<file path="src/rtl/matmul_sequencer_if.sv">
`default_nettype none
// ============================================================================
//  Module   : matmul_sequencer_if
//  Brief    : Command handshake and dispatcher control bundle for the
//             matmul sequencer. The sequencer uses the slave side; the
//             command front end and dispatcher/array pair use the master side.
//  Revision : 1.0 - initial release
// ============================================================================
interface matmul_sequencer_if #(
    parameter int CNT_W = 6,
    parameter int TAG_W = 4
);
    logic             req_valid;
    logic             req_ready;
    logic             req_accumulate;
    logic [TAG_W-1:0] req_tag;
    logic             dis_load;
    logic [CNT_W-1:0] dis_count;
    logic             dis_should_add;
    logic             dis_stall;
    logic             busy;
    logic             done;
    logic [TAG_W-1:0] done_tag;

    modport master (
        output req_valid, req_accumulate, req_tag, dis_stall,
        input  req_ready, dis_load, dis_count, dis_should_add, busy, done, done_tag
    );

    modport slave (
        input  req_valid, req_accumulate, req_tag, dis_stall,
        output req_ready, dis_load, dis_count, dis_should_add, busy, done, done_tag
    );
endinterface
`default_nettype wire

</file>
<file path="src/rtl/matmul_sequencer.sv">
`default_nettype none
// ============================================================================
//  Module   : matmul_sequencer
//  Brief    : Single-job controller for the 4x4 skewed-feed dispatcher. Takes
//             one job per handshake, strobes the operand load, steps the
//             dispatcher through the feed-plus-drain window, then reports
//             completion with the job tag.
//  Options  : MATSEQ_PERF_EN - adds perf_jobs / perf_stalls counters.
//  Revision : 1.0 - initial release
// ============================================================================
module matmul_sequencer #(
    parameter int DIM   = 4,
    parameter int DRAIN = 4,
    parameter int CNT_W = 6,
    parameter int TAG_W = 4
) (
    input  wire logic         clk,
    input  wire logic         rst,
    matmul_sequencer_if.slave bus
`ifdef MATSEQ_PERF_EN
    ,
    output logic [15:0]       perf_jobs,
    output logic [15:0]       perf_stalls
`endif
);

    // Final step index: feed window of 2*DIM-1 counts plus the drain steps.
    localparam int             c_LAST_INT = 2*DIM - 2 + DRAIN;
    localparam logic [CNT_W-1:0] c_LAST   = CNT_W'(c_LAST_INT);

    localparam logic [1:0] c_IDLE   = 2'd0;
    localparam logic [1:0] c_LOAD   = 2'd1;
    localparam logic [1:0] c_STREAM = 2'd2;
    localparam logic [1:0] c_DONE   = 2'd3;

    generate
        if ((2**CNT_W) < (2*DIM - 1 + DRAIN)) begin : g_cnt_w_check
            $error("matmul_sequencer: CNT_W too narrow for the feed-plus-drain window");
        end
    endgenerate

    logic [1:0]       r_state;
    logic [1:0]       w_state_nxt;
    logic [CNT_W-1:0] r_count;
    logic             r_acc;
    logic [TAG_W-1:0] r_tag;
    logic             w_accept;

    assign w_accept = (r_state == c_IDLE) && bus.req_valid;

    // State register.
    always_ff @(posedge clk or posedge rst) begin
        if (rst) begin
            r_state <= c_IDLE;
        end else begin
            r_state <= w_state_nxt;
        end
    end

    // Next-state decode; stall only matters while streaming.
    always_comb begin
        w_state_nxt = r_state;
        case (r_state)
            c_IDLE:   if (bus.req_valid) w_state_nxt = c_LOAD;
            c_LOAD:   w_state_nxt = c_STREAM;
            c_STREAM: if (!bus.dis_stall && (r_count == c_LAST)) w_state_nxt = c_DONE;
            c_DONE:   w_state_nxt = c_IDLE;
            default:  w_state_nxt = c_IDLE;
        endcase
    end

    // Step counter: advances on unstalled STREAM cycles, zero elsewhere.
    always_ff @(posedge clk or posedge rst) begin
        if (rst) begin
            r_count <= '0;
        end else if (r_state == c_STREAM) begin
            if (!bus.dis_stall) begin
                r_count <= (r_count == c_LAST) ? '0 : r_count + CNT_W'(1);
            end
        end else begin
            r_count <= '0;
        end
    end

    // Job attributes captured at accept so later input changes cannot leak in.
    always_ff @(posedge clk or posedge rst) begin
        if (rst) begin
            r_acc <= 1'b0;
            r_tag <= '0;
        end else if (w_accept) begin
            r_acc <= bus.req_accumulate;
            r_tag <= bus.req_tag;
        end
    end

    // Output decode; every output depends only on flops, never on inputs.
    always_comb begin
        bus.req_ready      = 1'b0;
        bus.dis_load       = 1'b0;
        bus.dis_count      = r_count;
        bus.dis_should_add = 1'b0;
        bus.busy           = 1'b0;
        bus.done           = 1'b0;
        bus.done_tag       = '0;
        case (r_state)
            c_IDLE: begin
                bus.req_ready = 1'b1;
            end
            c_LOAD: begin
                bus.dis_load = 1'b1;
                bus.busy     = 1'b1;
            end
            c_STREAM: begin
                bus.busy           = 1'b1;
                bus.dis_should_add = r_acc;
            end
            c_DONE: begin
                bus.done     = 1'b1;
                bus.done_tag = r_tag;
            end
            default: begin
                bus.req_ready = 1'b0;
            end
        endcase
    end

`ifdef MATSEQ_PERF_EN
    logic [15:0] r_perf_jobs;
    logic [15:0] r_perf_stalls;

    // Completed-job counter wraps; stall counter saturates.
    always_ff @(posedge clk or posedge rst) begin
        if (rst) begin
            r_perf_jobs   <= '0;
            r_perf_stalls <= '0;
        end else begin
            if (r_state == c_DONE) begin
                r_perf_jobs <= r_perf_jobs + 16'd1;
            end
            if ((r_state == c_STREAM) && bus.dis_stall && (r_perf_stalls != 16'hFFFF)) begin
                r_perf_stalls <= r_perf_stalls + 16'd1;
            end
        end
    end

    assign perf_jobs   = r_perf_jobs;
    assign perf_stalls = r_perf_stalls;
`endif

endmodule
`default_nettype wire

</file>
<file path="src/flat_wrapper.sv">
// flat-port wrapper written by rule: the top's interface ports become plain ports
module matmul_sequencer_flat 
#(
    parameter int DIM   = 4,
    parameter int DRAIN = 4,
    parameter int CNT_W = 6,
    parameter int TAG_W = 4
)
  (clk, rst, bus_req_valid, bus_req_accumulate, bus_req_tag, bus_dis_stall, bus_req_ready, bus_dis_load, bus_dis_count, bus_dis_should_add, bus_busy, bus_done, bus_done_tag);
  matmul_sequencer_if #(.CNT_W(CNT_W), .TAG_W(TAG_W)) bus_i ();
  input  wire logic clk;
  input  wire logic rst;
  input wire logic [$bits(bus_i.req_valid)-1:0] bus_req_valid;
  input wire logic [$bits(bus_i.req_accumulate)-1:0] bus_req_accumulate;
  input wire logic [$bits(bus_i.req_tag)-1:0] bus_req_tag;
  input wire logic [$bits(bus_i.dis_stall)-1:0] bus_dis_stall;
  output wire logic [$bits(bus_i.req_ready)-1:0] bus_req_ready;
  output wire logic [$bits(bus_i.dis_load)-1:0] bus_dis_load;
  output wire logic [$bits(bus_i.dis_count)-1:0] bus_dis_count;
  output wire logic [$bits(bus_i.dis_should_add)-1:0] bus_dis_should_add;
  output wire logic [$bits(bus_i.busy)-1:0] bus_busy;
  output wire logic [$bits(bus_i.done)-1:0] bus_done;
  output wire logic [$bits(bus_i.done_tag)-1:0] bus_done_tag;
  assign bus_i.req_valid = bus_req_valid;
  assign bus_i.req_accumulate = bus_req_accumulate;
  assign bus_i.req_tag = bus_req_tag;
  assign bus_i.dis_stall = bus_dis_stall;
  assign bus_req_ready = bus_i.req_ready;
  assign bus_dis_load = bus_i.dis_load;
  assign bus_dis_count = bus_i.dis_count;
  assign bus_dis_should_add = bus_i.dis_should_add;
  assign bus_busy = bus_i.busy;
  assign bus_done = bus_i.done;
  assign bus_done_tag = bus_i.done_tag;
  matmul_sequencer #(.DIM(DIM), .DRAIN(DRAIN), .CNT_W(CNT_W), .TAG_W(TAG_W)) u_core (.clk(clk), .rst(rst), .bus(bus_i));
endmodule
</file>
<file path="config.mk">
export PLATFORM = asap7
export DESIGN_NAME = matmul_sequencer_flat
export DESIGN_NICKNAME = d
export VERILOG_FILES = /design/src/rtl/matmul_sequencer_if.sv /design/src/rtl/matmul_sequencer.sv /design/src/flat_wrapper.sv
export SDC_FILE = /design/constraint.sdc
export NUM_CORES = 1
export LEC_CHECK = 0
export BUFFER_PORTS_ARGS = -buffer_cell BUFx2_ASAP7_75t_R
export CORE_MARGIN = 1.5
export CORE_UTILIZATION = 40
export CORNER = BC
export DETAILED_ROUTE_END_ITERATION = 12
export GPL_TIMING_DRIVEN = 1
export PLACE_DENSITY = 0.67
export SYNTH_ARGS = -nofsm -noshare
export SYNTH_HDL_FRONTEND = slang
export SYNTH_SLANG_ARGS = --single-unit
</file>
<file path="constraint.sdc">
# times in ps, capacitances in fF
create_clock -name clk -period 150 [get_ports clk]
set_input_delay 0 -clock clk [delete_from_list [all_inputs] [get_ports clk]]
set_output_delay 0 -clock clk [all_outputs]
set_load 2 [all_outputs]
</file>
<file path="asap7_excerpts/config.mk">
# From asap7/config.mk (excerpt)
# The design's config.mk overrides what is set with ?=.
export DONT_USE_CELLS          = *x1p*_ASAP7* *xp*_ASAP7*
export DONT_USE_CELLS          += SDF* ICG*
export MIN_ROUTING_LAYER       ?= M2
export MIN_CLK_ROUTING_LAYER   ?= M4
export MAX_ROUTING_LAYER       ?= M7
</file>
<file path="asap7_excerpts/tech.lef">
# From asap7/lef/asap7_tech_1x_201209.lef (excerpt)
LAYER M1
  TYPE ROUTING ;
  DIRECTION VERTICAL ;
  PITCH 0.036 ;
  WIDTH 0.018 ;
END M1
LAYER M2
  TYPE ROUTING ;
  DIRECTION HORIZONTAL ;
  WIDTH 0.018 ;
  PITCH 0.045 0.036 ;
END M2
LAYER M3
  TYPE ROUTING ;
  DIRECTION VERTICAL ;
  PITCH 0.036 ;
  WIDTH 0.018 ;
END M3
LAYER M4
  TYPE ROUTING ;
  DIRECTION HORIZONTAL ;
  PITCH 0.048 ;
  WIDTH 0.024 ;
END M4
LAYER M5
  TYPE ROUTING ;
  DIRECTION VERTICAL ;
  PITCH 0.048 ;
  WIDTH 0.024 ;
END M5
LAYER M6
  TYPE ROUTING ;
  DIRECTION HORIZONTAL ;
  PITCH 0.064 ;
  WIDTH 0.032 ;
END M6
LAYER M7
  TYPE ROUTING ;
  DIRECTION VERTICAL ;
  PITCH 0.064 ;
  WIDTH 0.032 ;
  TYPE ROUTING ;
  DIRECTION VERTICAL ;
END M7
# From asap7/lef/asap7sc7p5t_28_R_1x_220121a.lef (excerpt)
SITE asap7sc7p5t
  CLASS CORE ;
  SIZE 0.054 BY 0.270 ;
END asap7sc7p5t
</file>
<file path="asap7_excerpts/setRC.tcl">
# From asap7/setRC.tcl (excerpt)
# Resistance in kohm and capacitance in fF, per um of wire. Final timing uses extracted values instead.
set_layer_rc -layer M2 -resistance 4.62311E-02 -capacitance 1.84542E-01
set_layer_rc -layer M3 -resistance 3.63251E-02 -capacitance 1.53955E-01
set_layer_rc -layer M4 -resistance 2.03083E-02 -capacitance 1.89434E-01
set_layer_rc -layer M5 -resistance 1.93005E-02 -capacitance 1.71593E-01
set_layer_rc -layer M6 -resistance 1.18619E-02 -capacitance 1.76146E-01
set_layer_rc -layer M7 -resistance 1.25311E-02 -capacitance 1.47030E-01
set_wire_rc -signal -resistance 3.23151E-02 -capacitance 1.73323E-01
set_wire_rc -clock -resistance 5.13971E-02 -capacitance 1.44549E-01
</file>
<file path="asap7_excerpts/cells.lib">
/* An excerpt, not the whole library; the values are those that the flow read. It holds, for a
   selection of cell families, the type with the most total area after synthesis of run 1. Some
   cells of the worst setup path after layout of run 1 are included. Some of that path's arcs have
   their delay table, in full. The other tables are samples, cut to their first index points. Units
   and nominal conditions, the same in each file, are given once. Everything else is left out. */
/* asap7/lib/NLDM/asap7sc7p5t_AO_RVT_FF_nldm_211120.lib.gz */
library (asap7sc7p5t_AO_RVT_FF_nldm_211120) {
  delay_model : table_lookup;
  capacitive_load_unit (1,ff);
  leakage_power_unit : "1pW";
  time_unit : "1ps";
  voltage_unit : "1V";
  nom_temperature : 0;
  nom_voltage : 0.77;
  operating_conditions (PVT_0P77V_0C) {
    process : 1;
    temperature : 0;
    voltage : 0.77;
  }
  cell (AO211x2_ASAP7_75t_R) {
    area : 0.23328;
    leakage_power () {
      value : 124.736;
    }
    pin (Y) {
      direction : output;
      function : "(A1 * A2) + (B) + (C)";
      max_capacitance : 92.16;
    }
    pin (A1) {
      direction : input;
      capacitance : 0.99904;
      rise_capacitance : 0.983469;
      fall_capacitance : 0.99904;
    }
    pin (A2) {
      direction : input;
      capacitance : 0.946684;
      rise_capacitance : 0.937693;
      fall_capacitance : 0.946684;
    }
    pin (B) {
      direction : input;
      capacitance : 0.903784;
      rise_capacitance : 0.888468;
      fall_capacitance : 0.903784;
    }
    pin (C) {
      direction : input;
      capacitance : 0.944065;
      rise_capacitance : 0.944065;
      fall_capacitance : 0.942056;
    }
  }
}
/* asap7/lib/NLDM/asap7sc7p5t_INVBUF_RVT_FF_nldm_220122.lib.gz */
library (asap7sc7p5t_INVBUF_RVT_FF_nldm_211120) {
  lu_table_template (delay_template_7x7_x1) {
    variable_1 : input_net_transition;
    variable_2 : total_output_net_capacitance;
  }
  cell (BUFx3_ASAP7_75t_R) {
    area : 0.08748;
    pin (Y) {
      direction : output;
      function : "A";
      max_capacitance : 92.16;
      timing () {
        related_pin : "A";
        timing_sense : positive_unate;
        timing_type : combinational;
        cell_fall (delay_template_7x7_x1) {
          index_1 ("5, 10, 20, 40, 80, 160, 320");
          index_2 ("1.44, 2.88, 5.76, 11.52, 23.04, 46.08, 92.16");
          values ( \
            "12.1753, 13.7857, 16.5021, 21.2998, 30.376, 48.2728, 83.9723", \
            "13.7892, 15.4008, 18.1104, 22.91, 31.9999, 49.9048, 85.5989", \
            "16.8735, 18.4813, 21.196, 26.0084, 35.091, 52.977, 88.6855", \
            "21.4569, 23.1935, 26.0286, 30.9357, 40.0614, 57.9568, 93.6266", \
            "27.9178, 29.7985, 32.795, 37.8172, 47.0131, 64.9496, 100.498", \
            "36.7644, 38.8452, 42.1467, 47.4446, 56.6964, 74.5096, 110.114", \
            "49.6091, 51.953, 55.6697, 61.3955, 71.0156, 88.8578, 124.479" \
          );
        }
      }
    }
    pin (A) {
      direction : input;
      capacitance : 0.693513;
      rise_capacitance : 0.693366;
      fall_capacitance : 0.693513;
    }
  }
}
/* asap7/lib/NLDM/asap7sc7p5t_OA_RVT_FF_nldm_211120.lib.gz */
library (asap7sc7p5t_OA_RVT_FF_nldm_211120) {
  cell (OA21x2_ASAP7_75t_R) {
    area : 0.10206;
    leakage_power () {
      value : 118.393;
    }
    pin (Y) {
      direction : output;
      function : "(A1 * B) + (A2 * B)";
      max_capacitance : 92.16;
    }
    pin (A1) {
      direction : input;
      capacitance : 0.618357;
      rise_capacitance : 0.61012;
      fall_capacitance : 0.618357;
    }
    pin (A2) {
      direction : input;
      capacitance : 0.64849;
      rise_capacitance : 0.64849;
      fall_capacitance : 0.648421;
    }
    pin (B) {
      direction : input;
      capacitance : 0.636321;
      rise_capacitance : 0.636321;
      fall_capacitance : 0.629252;
    }
  }
}
/* asap7/lib/NLDM/asap7sc7p5t_SIMPLE_RVT_FF_nldm_211120.lib.gz */
library (asap7sc7p5t_SIMPLE_RVT_FF_nldm_250407) {
  lu_table_template (delay_template_7x7) {
    variable_1 : input_net_transition;
    variable_2 : total_output_net_capacitance;
  }
  power_lut_template (power_template_7x7) {
    variable_1 : input_transition_time;
    variable_2 : total_output_net_capacitance;
  }
  cell (AND4x1_ASAP7_75t_R) {
    area : 0.10206;
    cell_leakage_power : 60.849;
    leakage_power () {
      value : 60.849;
    }
    pin (Y) {
      direction : output;
      function : "(A * B * C * D)";
      max_capacitance : 46.08;
      internal_power () {
        related_pin : "D";
        rise_power (power_template_7x7) {
          index_1 ("5, 10");
          index_2 ("0.72, 1.44");
          values ( \
            "0.358386, 0.365175", \
            "0.349175, 0.355834" \
          );
        }
      }
    }
    pin (A) {
      direction : input;
      capacitance : 0.65759;
      rise_capacitance : 0.656388;
      fall_capacitance : 0.65759;
    }
    pin (B) {
      direction : input;
      capacitance : 0.613859;
      rise_capacitance : 0.613859;
      fall_capacitance : 0.603316;
    }
    pin (C) {
      direction : input;
      capacitance : 0.612111;
      rise_capacitance : 0.612111;
      fall_capacitance : 0.600632;
    }
    pin (D) {
      direction : input;
      capacitance : 0.630056;
      rise_capacitance : 0.630056;
      fall_capacitance : 0.617848;
    }
  }
  cell (NAND2x1_ASAP7_75t_R) {
    area : 0.08748;
    cell_leakage_power : 73.0228;
    leakage_power () {
      value : 73.0228;
    }
    pin (Y) {
      direction : output;
      function : "(!A) + (!B)";
      max_capacitance : 46.08;
    }
    pin (A) {
      direction : input;
      capacitance : 1.07898;
      rise_capacitance : 1.07898;
      fall_capacitance : 1.04531;
    }
    pin (B) {
      direction : input;
      capacitance : 1.08055;
      rise_capacitance : 1.07894;
      fall_capacitance : 1.08055;
    }
  }
  cell (NOR2x1_ASAP7_75t_R) {
    area : 0.08748;
    pin (Y) {
      direction : output;
      function : "(!A * !B)";
      max_capacitance : 46.08;
      timing () {
        related_pin : "B";
        timing_sense : negative_unate;
        timing_type : combinational;
        cell_rise (delay_template_7x7) {
          index_1 ("5, 10, 20, 40, 80, 160, 320");
          index_2 ("0.72, 1.44, 2.88, 5.76, 11.52, 23.04, 46.08");
          values ( \
            "5.97304, 7.93538, 11.7201, 19.1487, 33.8854, 63.3077, 122.093", \
            "7.35075, 9.4301, 13.2457, 20.7021, 35.4657, 64.9064, 123.721", \
            "9.11875, 11.9025, 16.3684, 23.8618, 38.6546, 68.128, 126.977", \
            "11.4874, 15.1058, 20.9371, 30.0901, 45.1159, 74.5354, 133.43", \
            "14.5919, 19.3293, 27.0275, 39.0425, 57.5385, 87.6138, 146.398", \
            "18.7822, 24.9336, 34.8863, 50.7146, 75.1764, 112.421, 172.605", \
            "24.3169, 32.3296, 45.2711, 65.9873, 98.0907, 147.468, 222.148" \
          );
        }
      }
    }
    pin (A) {
      direction : input;
      capacitance : 1.08944;
      rise_capacitance : 1.05275;
      fall_capacitance : 1.08944;
    }
    pin (B) {
      direction : input;
      capacitance : 1.10419;
      rise_capacitance : 1.10419;
      fall_capacitance : 1.10223;
    }
  }
}
/* asap7/lib/NLDM/asap7sc7p5t_SEQ_RVT_FF_nldm_220123.lib */
library (asap7sc7p5t_SEQ_RVT_FF_nldm_220123) {
  lu_table_template (delay_template_7x7) {
    variable_1 : input_net_transition;
    variable_2 : total_output_net_capacitance;
  }
  power_lut_template (passive_power_template_7x1) {
    variable_1 : input_transition_time;
  }
  cell (DFFASRHQNx1_ASAP7_75t_R) {
    area : 0.37908;
    leakage_power () {
      value : 190.671;
    }
    pin (QN) {
      direction : output;
      function : "IQN";
      max_capacitance : 46.08;
      timing () {
        related_pin : "CLK";
        timing_sense : non_unate;
        timing_type : rising_edge;
        cell_fall (delay_template_7x7) {
          index_1 ("5, 10, 20, 40, 80, 160, 320");
          index_2 ("0.72, 1.44, 2.88, 5.76, 11.52, 23.04, 46.08");
          values ( \
            "36.5224, 40.4407, 46.7566, 56.3899, 71.9257, 99.6584, 153.253", \
            "38.0546, 41.9779, 48.2945, 57.9249, 73.4601, 101.169, 154.744", \
            "40.8568, 44.7739, 51.0991, 60.73, 76.2625, 103.966, 157.508", \
            "45.0069, 48.9207, 55.2367, 64.8754, 80.4174, 108.155, 161.747", \
            "50.5199, 54.4289, 60.7485, 70.3828, 85.9414, 113.695, 167.257", \
            "57.7569, 61.6462, 67.9493, 77.5765, 93.1119, 120.851, 174.49", \
            "66.8251, 70.6945, 76.9778, 86.5942, 102.135, 129.85, 183.41" \
          );
        }
      }
    }
    pin (CLK) {
      direction : input;
      capacitance : 0.503152;
      rise_capacitance : 0.503152;
      fall_capacitance : 0.502958;
      internal_power () {
        when : "(!D * !RESETN * !SETN * !QN)";
        rise_power (passive_power_template_7x1) {
          index_1 ("5, 10");
          values ( \
            "0.3345, 0.32966" \
          );
        }
      }
    }
    pin (D) {
      direction : input;
      capacitance : 0.623429;
      rise_capacitance : 0.623429;
      fall_capacitance : 0.620511;
    }
    pin (RESETN) {
      direction : input;
      capacitance : 0.802909;
      rise_capacitance : 0.802909;
      fall_capacitance : 0.800303;
    }
    pin (SETN) {
      direction : input;
      capacitance : 1.16446;
      rise_capacitance : 1.16211;
      fall_capacitance : 1.16446;
    }
    ff (IQN,IQNN) {
      clear : "!SETN";
      clocked_on : "CLK";
      next_state : "!D";
      preset : "!RESETN";
    }
  }
}
</file>
# Word level (Yosys, flattened, before mapping)
# Index checks and enable logic that the tools add are counted.
# totals
reg_bits	13
# op_classes
mux	12
eq_ne	7
reduce_logical	6
n_addsub	1
# op_table
operator	n
6-bit 2-to-1 mux	3
2-bit case mux with 4 select lines	1
6-bit by 1-bit adder with 6-bit output (second input constant)	1
6-bit by 4-bit == test with 1-bit output (second input constant)	1
1-bit 2-to-1 mux	5
2-bit == test (second input constant)	2
2-bit 2-to-1 mux	2
4-bit 2-to-1 mux	1
2-bit inequality test (second input constant)	2
2-bit by 1-bit == test with 1-bit output (second input constant)	1
1-bit logical AND	2
2-bit logical NOT	1
2-bit by 1-bit inequality test with 1-bit output (second input constant)	1
2-bit AND reduction	1
2-bit OR reduction	1
1-bit logical NOT	1

# Longest topological paths before layout
# Gate-level depths: netlist of run 1.
# depth
depth_word	4
mapped_depth	4
ltp_nobuf	3

# Worst setup path before layout of run 1
# OpenSTA, ideal clock, no wires.
# synth_timing
kind	register to register
start	register u_core.r_state[1]
end	register u_core.r_count[1] (netlist: u_core.bus.dis_count[1])
arrival_time_ps	131.9
setup_ps	14.7
period_less_slack_ps	146.7
path_stages_with_launch	4
slack_ps	3.3
path_cell_list	DFFASRHQNx1 INVx1 AND5x1 AO211x2
# synth_between
elab_chain_len	2
elab_cells_between_ends	3
cone_classes	eq/ne (2); mux (1)
# synth_lines
item	line	source
start, declared	matmul_sequencer.sv:42	logic [1:0] r_state;
start signal, assigned	matmul_sequencer.sv:54	r_state <= c_IDLE;
start signal, assigned	matmul_sequencer.sv:56	r_state <= w_state_nxt;
2-bit == test *	matmul_sequencer.sv:76	end else if (r_state == c_STREAM) begin
2-bit inequality test (no line) or 6-bit 2-to-1 mux (tied branches)	-	
end signal, assigned	matmul_sequencer.sv:78	r_count <= (r_count == c_LAST) ? '0 : r_count + CNT_W'(1);
end, declared	matmul_sequencer.sv:44	logic [CNT_W-1:0] r_count;
# Mark *: on every way between the ends. The rest lies on a longest branch, timed or not.
# A chain may end at the register's enable or synchronous reset.

# Worst setup path in the final report of run 1
# layout_timing
start	register u_core.r_state[0]
end	output bus_done_tag[3]
# layout_between
elab_chain_len	2
# layout_lines
item	line	source
2-bit == test	matmul_sequencer.sv:105	case (r_state)
4-bit 2-to-1 mux	matmul_sequencer.sv:105	
end, declared	flat_wrapper.sv:23	output wire logic [$bits(bus_i.done_tag)-1:0] bus_done_tag;
# No other way between the ends.

# Cells and area after synthesis of run 1, for the excerpt's cell types
# synth_cell_usage
lib_cell	n	total_area_um2
DFFASRHQNx1	13	4.928
AND4x1	6	0.612
NAND2x1	7	0.612
OA21x2	5	0.510
AO211x2	2	0.467
NOR2x1	4	0.350
other types (19)	40	3.455
total	77	10.935

# Cell delays on the worst setup path of the routed design of run 1
# With extracted wires. A load is pins plus wire; the timer also models wire resistance, so a delay can differ from the table's value at that load.
# layout_path_start
kind	register to output
launch_clock_arrival_ps	30.6
# layout_path_arcs
lib_cell	pins	edge_in_out	input_wire_delay_ps	in_slew_ps	fanout	output_load_fF	arc_delay_ps	out_arrival_ps
DFFASRHQNx1	CLK->QN	rise->fall	0.0	18.0	3	2.60	49.1	79.7
BUFx3	A->Y	fall->fall	0.5	25.9	4	3.95	20.8	100.9
OR2x2	B->Y	fall->fall	0.1	10.6	5	5.46	23.8	124.9
NOR2x1	B->Y	fall->rise	0.4	18.6	1	0.72	8.9	134.1
BUFx2	A->Y	rise->rise	0.1	11.2	1	2.41	16.1	150.3
# layout_capture
arrival_time_ps	150.6
t_required_ps	150.0
slack_ps	-0.6

==> flow_metrics.py, run 1 <==
metrics = {
    "run_status": {
        "run_status": "finished with violations",
        "violations": "negative setup slack",
    },
    "placed_design": {
        "dp_cell_count": 155,
        "cell_area_after_placement_um2": 14.8,
        "gp_routability_congestion": 0.488,
        "preCtsSetupSlack_ps": 10.3,
        "io_buffers": 23,
        "place_hpwl_um": 186,
    },
    "logic_synthesis": {
        "syn_avg_cell_area_um2": 0.142,
        "synth_seq_area_share_pct": 45.1,
        "yosysWarningCount": 1,
        "synth_cell_types": 25,
        "syn-instance-count": 77,
        "postSynth.asyncResetShare_pct": 100,
        "postSynth.topFlopCell": "DFFASRHQNx1_ASAP7_75t_R",
        "ys_top_cells_by_count": "DFFASRHQNx1_ASAP7_75t_R (13), INVx1_ASAP7_75t_R (10), NAND2x1_ASAP7_75t_R (7), AND4x1_ASAP7_75t_R (6), OA21x2_ASAP7_75t_R (5)",
        "synth.most_common_cell": "DFFASRHQNx1_ASAP7_75t_R",
        "mappedNetlistArea_um2": 10.9,
        "yosysTopAreaCell": "DFFASRHQNx1_ASAP7_75t_R",
        "postSynthRegisterBits": 13,
        "top_area_cells_in_the_synthesized_netlist": "DFFASRHQNx1_ASAP7_75t_R (45%), AND4x1_ASAP7_75t_R (5.6%), NAND2x1_ASAP7_75t_R (5.6%)",
        "synth_top_cell_area_share_pct": 45.1,
    },
    "sta": {
        "grt_setup_unrepaired": "true",
        "fin_crit_sh_pct": 100,
        "skew_ps": 2.07,
        "tightest_slew_ps": 78.9,
        "timing.max_slew.rel_slack_pct": 75.3,
        "setup_viol": 3,
        "fmaxAchievable_mhz": 6640,
        "setup_slack_ps": -0.620,
        "maxSlewViolCount": 0,
        "layout_min_cycle_time_ps": 151,
        "hold_slack_ps": 4.46,
        "final_hold_viol_count": 0,
    },
    "cells_and_area": {
        "areaGrowthSynthToFinish_pct": 49.6,
        "register_area_um2": 4.93,
        "final.fill_count": 153,
        "diodes": 0,
        "layout_cell_share_with_drive_strength_beyond_1_pct": 52.2,
        "multi_input_comb_area_um2": 5.22,
        "final_instance_area_um2": 16.4,
        "fin_cells": 174,
        "final_net_count": 148,
    },
    "min_path": {
        "hp-class": "in2reg",
        "worstHoldPathCells": 4,
    },
    "global_route": {
        "grt_util_all_layers_pct": 4.37,
        "grt_pass1_vias": 879,
        "grt_start_max_net_pins": 14,
        "grt_pass1_wl_um": 376,
        "grt_remaining_overflow": 0,
    },
    "drt": {
        "post_drt_via_cell_ratio": 5.27,
        "maxUsedRoutingLayer": "M5",
        "route.vias.total": 917,
        "wl_m4_um": 17,
        "drt_drc_violations_left": 0,
        "postRouteAntennaNets": 0,
        "detail_route.first_pass.iterations": 2,
        "routed-wl-m3_um": 117,
        "iter_0_drt_violations": 27,
        "detail_route.wirelength_um": 234,
        "route.detailed.wl_per_inst_um": 1.34,
        "wl_m2_um": 84,
    },
    "clock_network": {
        "clk-insertion-delay-late_ps": 31,
        "tritoncts": "built",
        "numCtsBuffers": 3,
        "clock_tree.buffer_depth": 2,
        "clkTransAtPathRegs_ps": 19,
        "clk_root_buffer_cell": "BUFx2_ASAP7_75t_R",
        "cts_sinks": 13,
        "ctsHtreeMaxLevel": 1,
    },
    "pwr": {
        "power_density_nw_per_um2": 37100,
        "cellLeakagePower_uw": 0.00876,
        "vdd.ir_drop.worst_mv": 11.5,
    },
    "critical_path": {
        "reg2reg_depth": 3,
        "timing.critical_path.fanout_max": 5,
        "critical_path_class": "reg2out",
        "cp.arrival_ps": 151,
        "critical_path_required_ps": 150,
        "critPathLaunchType": "flip-flop",
        "endpoint_kind": "primary output",
    },
    "die": {
        "placeableCoreArea_um2": 25.2,
        "chipWidth_um": 8.23,
        "rows": 18,
        "design.die.area_um2": 67.7,
        "die_height_um": 8.23,
        "floorplan.initialDensity_pct": 43.4,
        "io_pins": 24,
    },
    "flow_run": {
        "max_cap_violations": 0,
    },
}
## flip-flops by register name, indices dropped and copies added (netlist names)
signal / cells
u_core.bus.dis_count: 6
u_core.r_tag: 4
u_core.r_state: 2
u_core.r_acc: 1
## report_power, final
part | internal [uW] | switching, uW
Combinational | 170 | 159
Sequential | 165 | 32.6
Clock | 35.5 | 45.4
Total | 370 | 237
## critical path, cell delays in order, from the launching register on
cell and delay, ps:
DFFASRHQNx1_ASAP7_75t_R 49, BUFx3_ASAP7_75t_R 21, OR2x2_ASAP7_75t_R 24, NOR2x1_ASAP7_75t_R 9, BUFx2_ASAP7_75t_R 16
## through the flow
step           TNS [ps]  utilization [%]  total power, uW
2_1_floorplan         0                -              415
3_5_place_dp          0             58.6              498
5_1_grt           -35.9             64.9              629
4_1_cts           -32.7             64.2              599
3_3_place_gp          0             58.6              495
6_report         -0.773             64.9              607
## cells by family after synthesis
logic type             after synthesis  synth area share [%]
AND/OR/NAND/NOR                     36                  32.1
XOR/XNOR                             1                  1.60
AO/OA/AOI/OAI                       11                  12.9
flip-flops                          13                  45.1
other                                1                 0.400
buffers and inverters               15                  7.87
## timing repair
| action | in CTS | in global routing |
|---|---|---|
| setup endpoints to repair | 6 | 6 |
| setup buffers | 0 | 2 |
| hold buffers | 13 | 0 |
| pin swaps | 1 | 0 |
| gates resized for setup | 5 | 1 |
| endpoints found under the hold margin | 22 | 0 |
## metal layers
metal / global-route usage [%] / vias to the layer above
M7: 0 / -
M4: 2.12 / 21
M3: 8.83 / 48
M5: 2.21 / 0
M1: - / 367
M6: 0 / 0
M2: 8.26 / 481
## area by class of cell
cell class                      count  share of cell area, %
Tap cell                           36                   6.42
Clock buffer                        4                   1.78
Timing Repair Buffer               48                   22.6
Tie cell                           13                   3.48
Sequential cell                    13                   30.1
Multi-Input combinational cell     48                   31.9
Inverter                           12                   3.65
## placed cells by master, fill, tap and decap left out, types with 3 or more instances in the layout
cell type / instances
OA21x2_ASAP7_75t_R: 5
OR3x1_ASAP7_75t_R: 4
AND4x1_ASAP7_75t_R: 6
NAND2x1_ASAP7_75t_R: 7
NOR2x1_ASAP7_75t_R: 4
TIEHIx1_ASAP7_75t_R: 13
INVx2_ASAP7_75t_R: 3
DFFASRHQNx1_ASAP7_75t_R: 13
OR2x2_ASAP7_75t_R: 3
BUFx3_ASAP7_75t_R: 14
BUFx2_ASAP7_75t_R: 38
INVx1_ASAP7_75t_R: 8
## worst paths after layout
check	slack, ps	start	end
worst max-delay path	-0.6	u_core.r_state[0]	bus_done_tag[3]
worst min-delay path	4	bus_req_accumulate	u_core.r_acc
max in group asynchronous	127	rst	u_core.bus.dis_count[0]
worst max register to register	6	u_core.r_state[1]	u_core.r_tag[2]
min in group asynchronous	7	rst	u_core.r_tag[3]
worst min register to register	49	u_core.r_acc	u_core.r_acc
(Power assumes the default switching activity.)
==> run 2: changes to the inputs <==
- GPL_TIMING_DRIVEN: 1 -> 0
- clock period: 150 -> 130 ps (I/O delays scaled with it)
==> run 2 against run 1 <==
Net effect:
- the run still ends with negative setup slack unresolved
- wire length is 2.1% higher
- register-to-register slack worse by 22 ps
- combinational power is 47% higher
- clock power is 11% higher
- clock-buffer cell count stayed put
- via count is 6.3% higher
==> flow_metrics.py, run 2 (synthesis gave the netlist of run 1 again) <==
metrics = {
    "critical_path": {
        "reg2reg_from": "u_core.bus.dis_count[0]",
        "reg2reg_depth": 4,
        "critical_path_required_ps": 148,
        "timing.critical_path.fanout_max": 4,
        "endpoint_kind": "flip-flop",
        "critical_path_class": "reg2reg",
        "rrSetupSlack_ps": -16,
        "crit-reg2reg-capture": "u_core.bus.dis_count[5]",
        "cp.arrival_ps": 163,
        "critPathLaunchType": "flip-flop",
    },
    "pwr": {
        "p_int_uw": 503,
        "seqPwrFrac_pct": 28.4,
        "share_comb_of_total_power_pct": 60.4,
        "power_density_nw_per_um2": 45900,
        "switching_share_pct": 37.2,
        "cellLeakagePower_uw": 0.0103,
        "vdd.ir_drop.worst_mv": 18.2,
        "netSwitchingPower_uw": 298,
        "share_clk_of_total_power_pct": 11.2,
    },
    "min_path": {
        "worstHoldEndpoint": "u_core.r_acc",
        "hp-class": "in2reg",
        "worstHoldPathCells": 4,
        "worst_hold_startpoint": "bus_req_valid",
    },
    "cells_and_area": {
        "layout_common_cells": "BUFx2_ASAP7_75t_R (32), BUFx3_ASAP7_75t_R (18), DFFASRHQNx1_ASAP7_75t_R (13), TIEHIx1_ASAP7_75t_R (13)",
        "fin_cells": 179,
        "final_instance_area_um2": 17.5,
        "diodes": 0,
        "largest_register_ff_count": 6,
        "final_net_count": 153,
        "layout_cell_share_with_drive_strength_beyond_1_pct": 55.2,
        "areaGrowthSynthToFinish_pct": 59.7,
        "layout.cells.most_common": "BUFx2_ASAP7_75t_R",
    },
    "sta": {
        "setup_slack_ps": -15.7,
        "maxSlewViolCount": 0,
        "tightest_slew_ps": 79.8,
        "hold_slack_ps": 2.66,
        "layout_min_cycle_time_ps": 146,
        "final_hold_viol_count": 0,
        "setup_total_neg_slack_ps": -215,
        "skew_ps": 1.89,
        "fin_crit_sh_pct": 112,
        "setup_viol": 20,
        "grt_setup_unrepaired": "true",
        "fmaxAchievable_mhz": 6860,
        "timing.max_slew.rel_slack_pct": 75.1,
    },
    "die": {
        "chipWidth_um": 8.23,
        "io_pins": 24,
        "floorplan.initialDensity_pct": 43.4,
        "rows": 18,
        "design.die.area_um2": 67.7,
        "die_height_um": 8.23,
        "placeableCoreArea_um2": 25.2,
    },
    "clock_network": {
        "numCtsBuffers": 3,
        "tritoncts": "built",
        "clk_root_buffer_cell": "BUFx2_ASAP7_75t_R",
        "cts_sinks": 13,
        "clk-insertion-delay-late_ps": 30,
        "clock_tree.buffer_depth": 2,
        "clkTransAtPathRegs_ps": 17,
        "ctsHtreeMaxLevel": 1,
    },
    "global_route": {
        "grt_start_max_net_pins": 14,
        "grt_pass1_vias": 951,
        "grt_pass1_wl_um": 409,
        "grt_util_all_layers_pct": 4.62,
        "grt_remaining_overflow": 0,
    },
    "run_status": {
        "run_status": "finished with violations",
        "violations": "negative setup slack",
    },
    "drt": {
        "detail_route.wirelength_um": 239,
        "postRouteAntennaNets": 0,
        "route.detailed.wl_per_inst_um": 1.34,
        "iter_0_drt_violations": 24,
        "route.vias.total": 975,
        "post_drt_via_cell_ratio": 5.45,
        "detail_route.first_pass.iterations": 2,
        "drt_drc_violations_left": 0,
    },
    "placed_design": {
        "dp_cell_count": 148,
        "place_hpwl_um": 165,
        "cell_area_after_placement_um2": 14.2,
        "gp_routability_congestion": 0.484,
        "io_buffers": 23,
        "preCtsSetupSlack_ps": -20.0,
    },
    "flow_run": {
        "max_cap_violations": 0,
    },
}
-- run 2: cell count changes in the layout (fill, tap and decap cells not counted), sizes merged --
cell | before | now
BUF | 52 | 57
-- run 2: worst max path at each step --
stage                             from                       to  slack, ps  cells past startpoint
4_1_cts              u_core.r_state[1]          bus_done_tag[1]        -16                      4
5_1_grt              u_core.r_state[0]                 bus_busy        -20                      5
6_report       u_core.bus.dis_count[0]  u_core.bus.dis_count[5]        -16                      4
3_3_place_gp   u_core.bus.dis_count[1]  u_core.bus.dis_count[5]        -19                      3
2_1_floorplan  u_core.bus.dis_count[2]  u_core.bus.dis_count[5]        -14                      3
3_5_place_dp   u_core.bus.dis_count[1]  u_core.bus.dis_count[5]        -20                      3
-- run 2: critical path: stages (launching register included) --
cell and delay, ps:
DFFASRHQNx1_ASAP7_75t_R 44, BUFx6f_ASAP7_75t_R 18, OR5x1_ASAP7_75t_R 37, OAI21x1_ASAP7_75t_R 12
AND3x2_ASAP7_75t_R 21
-- run 2: power by group through the flow --
| stage | registers (uW) | clock network [uW] | logic, uW |
|---|---|---|---|
| global placement | 244 | 0 | 317 |
| floorplan | 240 | 0 | 246 |
| CTS | 228 | 91.3 | 475 |
| detailed placement | 245 | 0 | 319 |
| finish | 228 | 89.7 | 484 |
| global route | 231 | 95.2 | 504 |
-- run 2: layer usage --
| metal | GRT usage (%) | routed length, um |
|---|---|---|
| M6 | 0 | 0 |
| M5 | 2.34 | 16 |
| M7 | 0 | 0 |
| M3 | 8.47 | 108 |
| M4 | 1.76 | 19 |
| M2 | 10.2 | 93 |
-- run 2: metrics by stage --
stage	power, uW	util [%]
2_1_floorplan	486	-
3_3_place_gp	561	56.5
3_5_place_dp	564	56.5
4_1_cts	794	68.8
5_1_grt	829	69.3
6_report	801	69.3
-- run 2: what timing repair did --
item	4_1_cts	5_1_grt
cloned	2	0
hold endpoints to repair	20	0
setup buffers	11	1
gates resized for setup	21	2
pin swaps	7	2
setup endpoints to repair	23	21
hold buffers	13	0
-- run 2: cell type report --
class	instances	area [um2]
Buffer	3	0.379
Clock buffer	4	0.292
Inverter	12	0.627
Timing Repair Buffer	50	4.26
Multi-Input combinational cell	48	5.37
Fill cell	146	7.73
Tie cell	13	0.569
Sequential cell	13	4.93
Tap cell	36	1.05
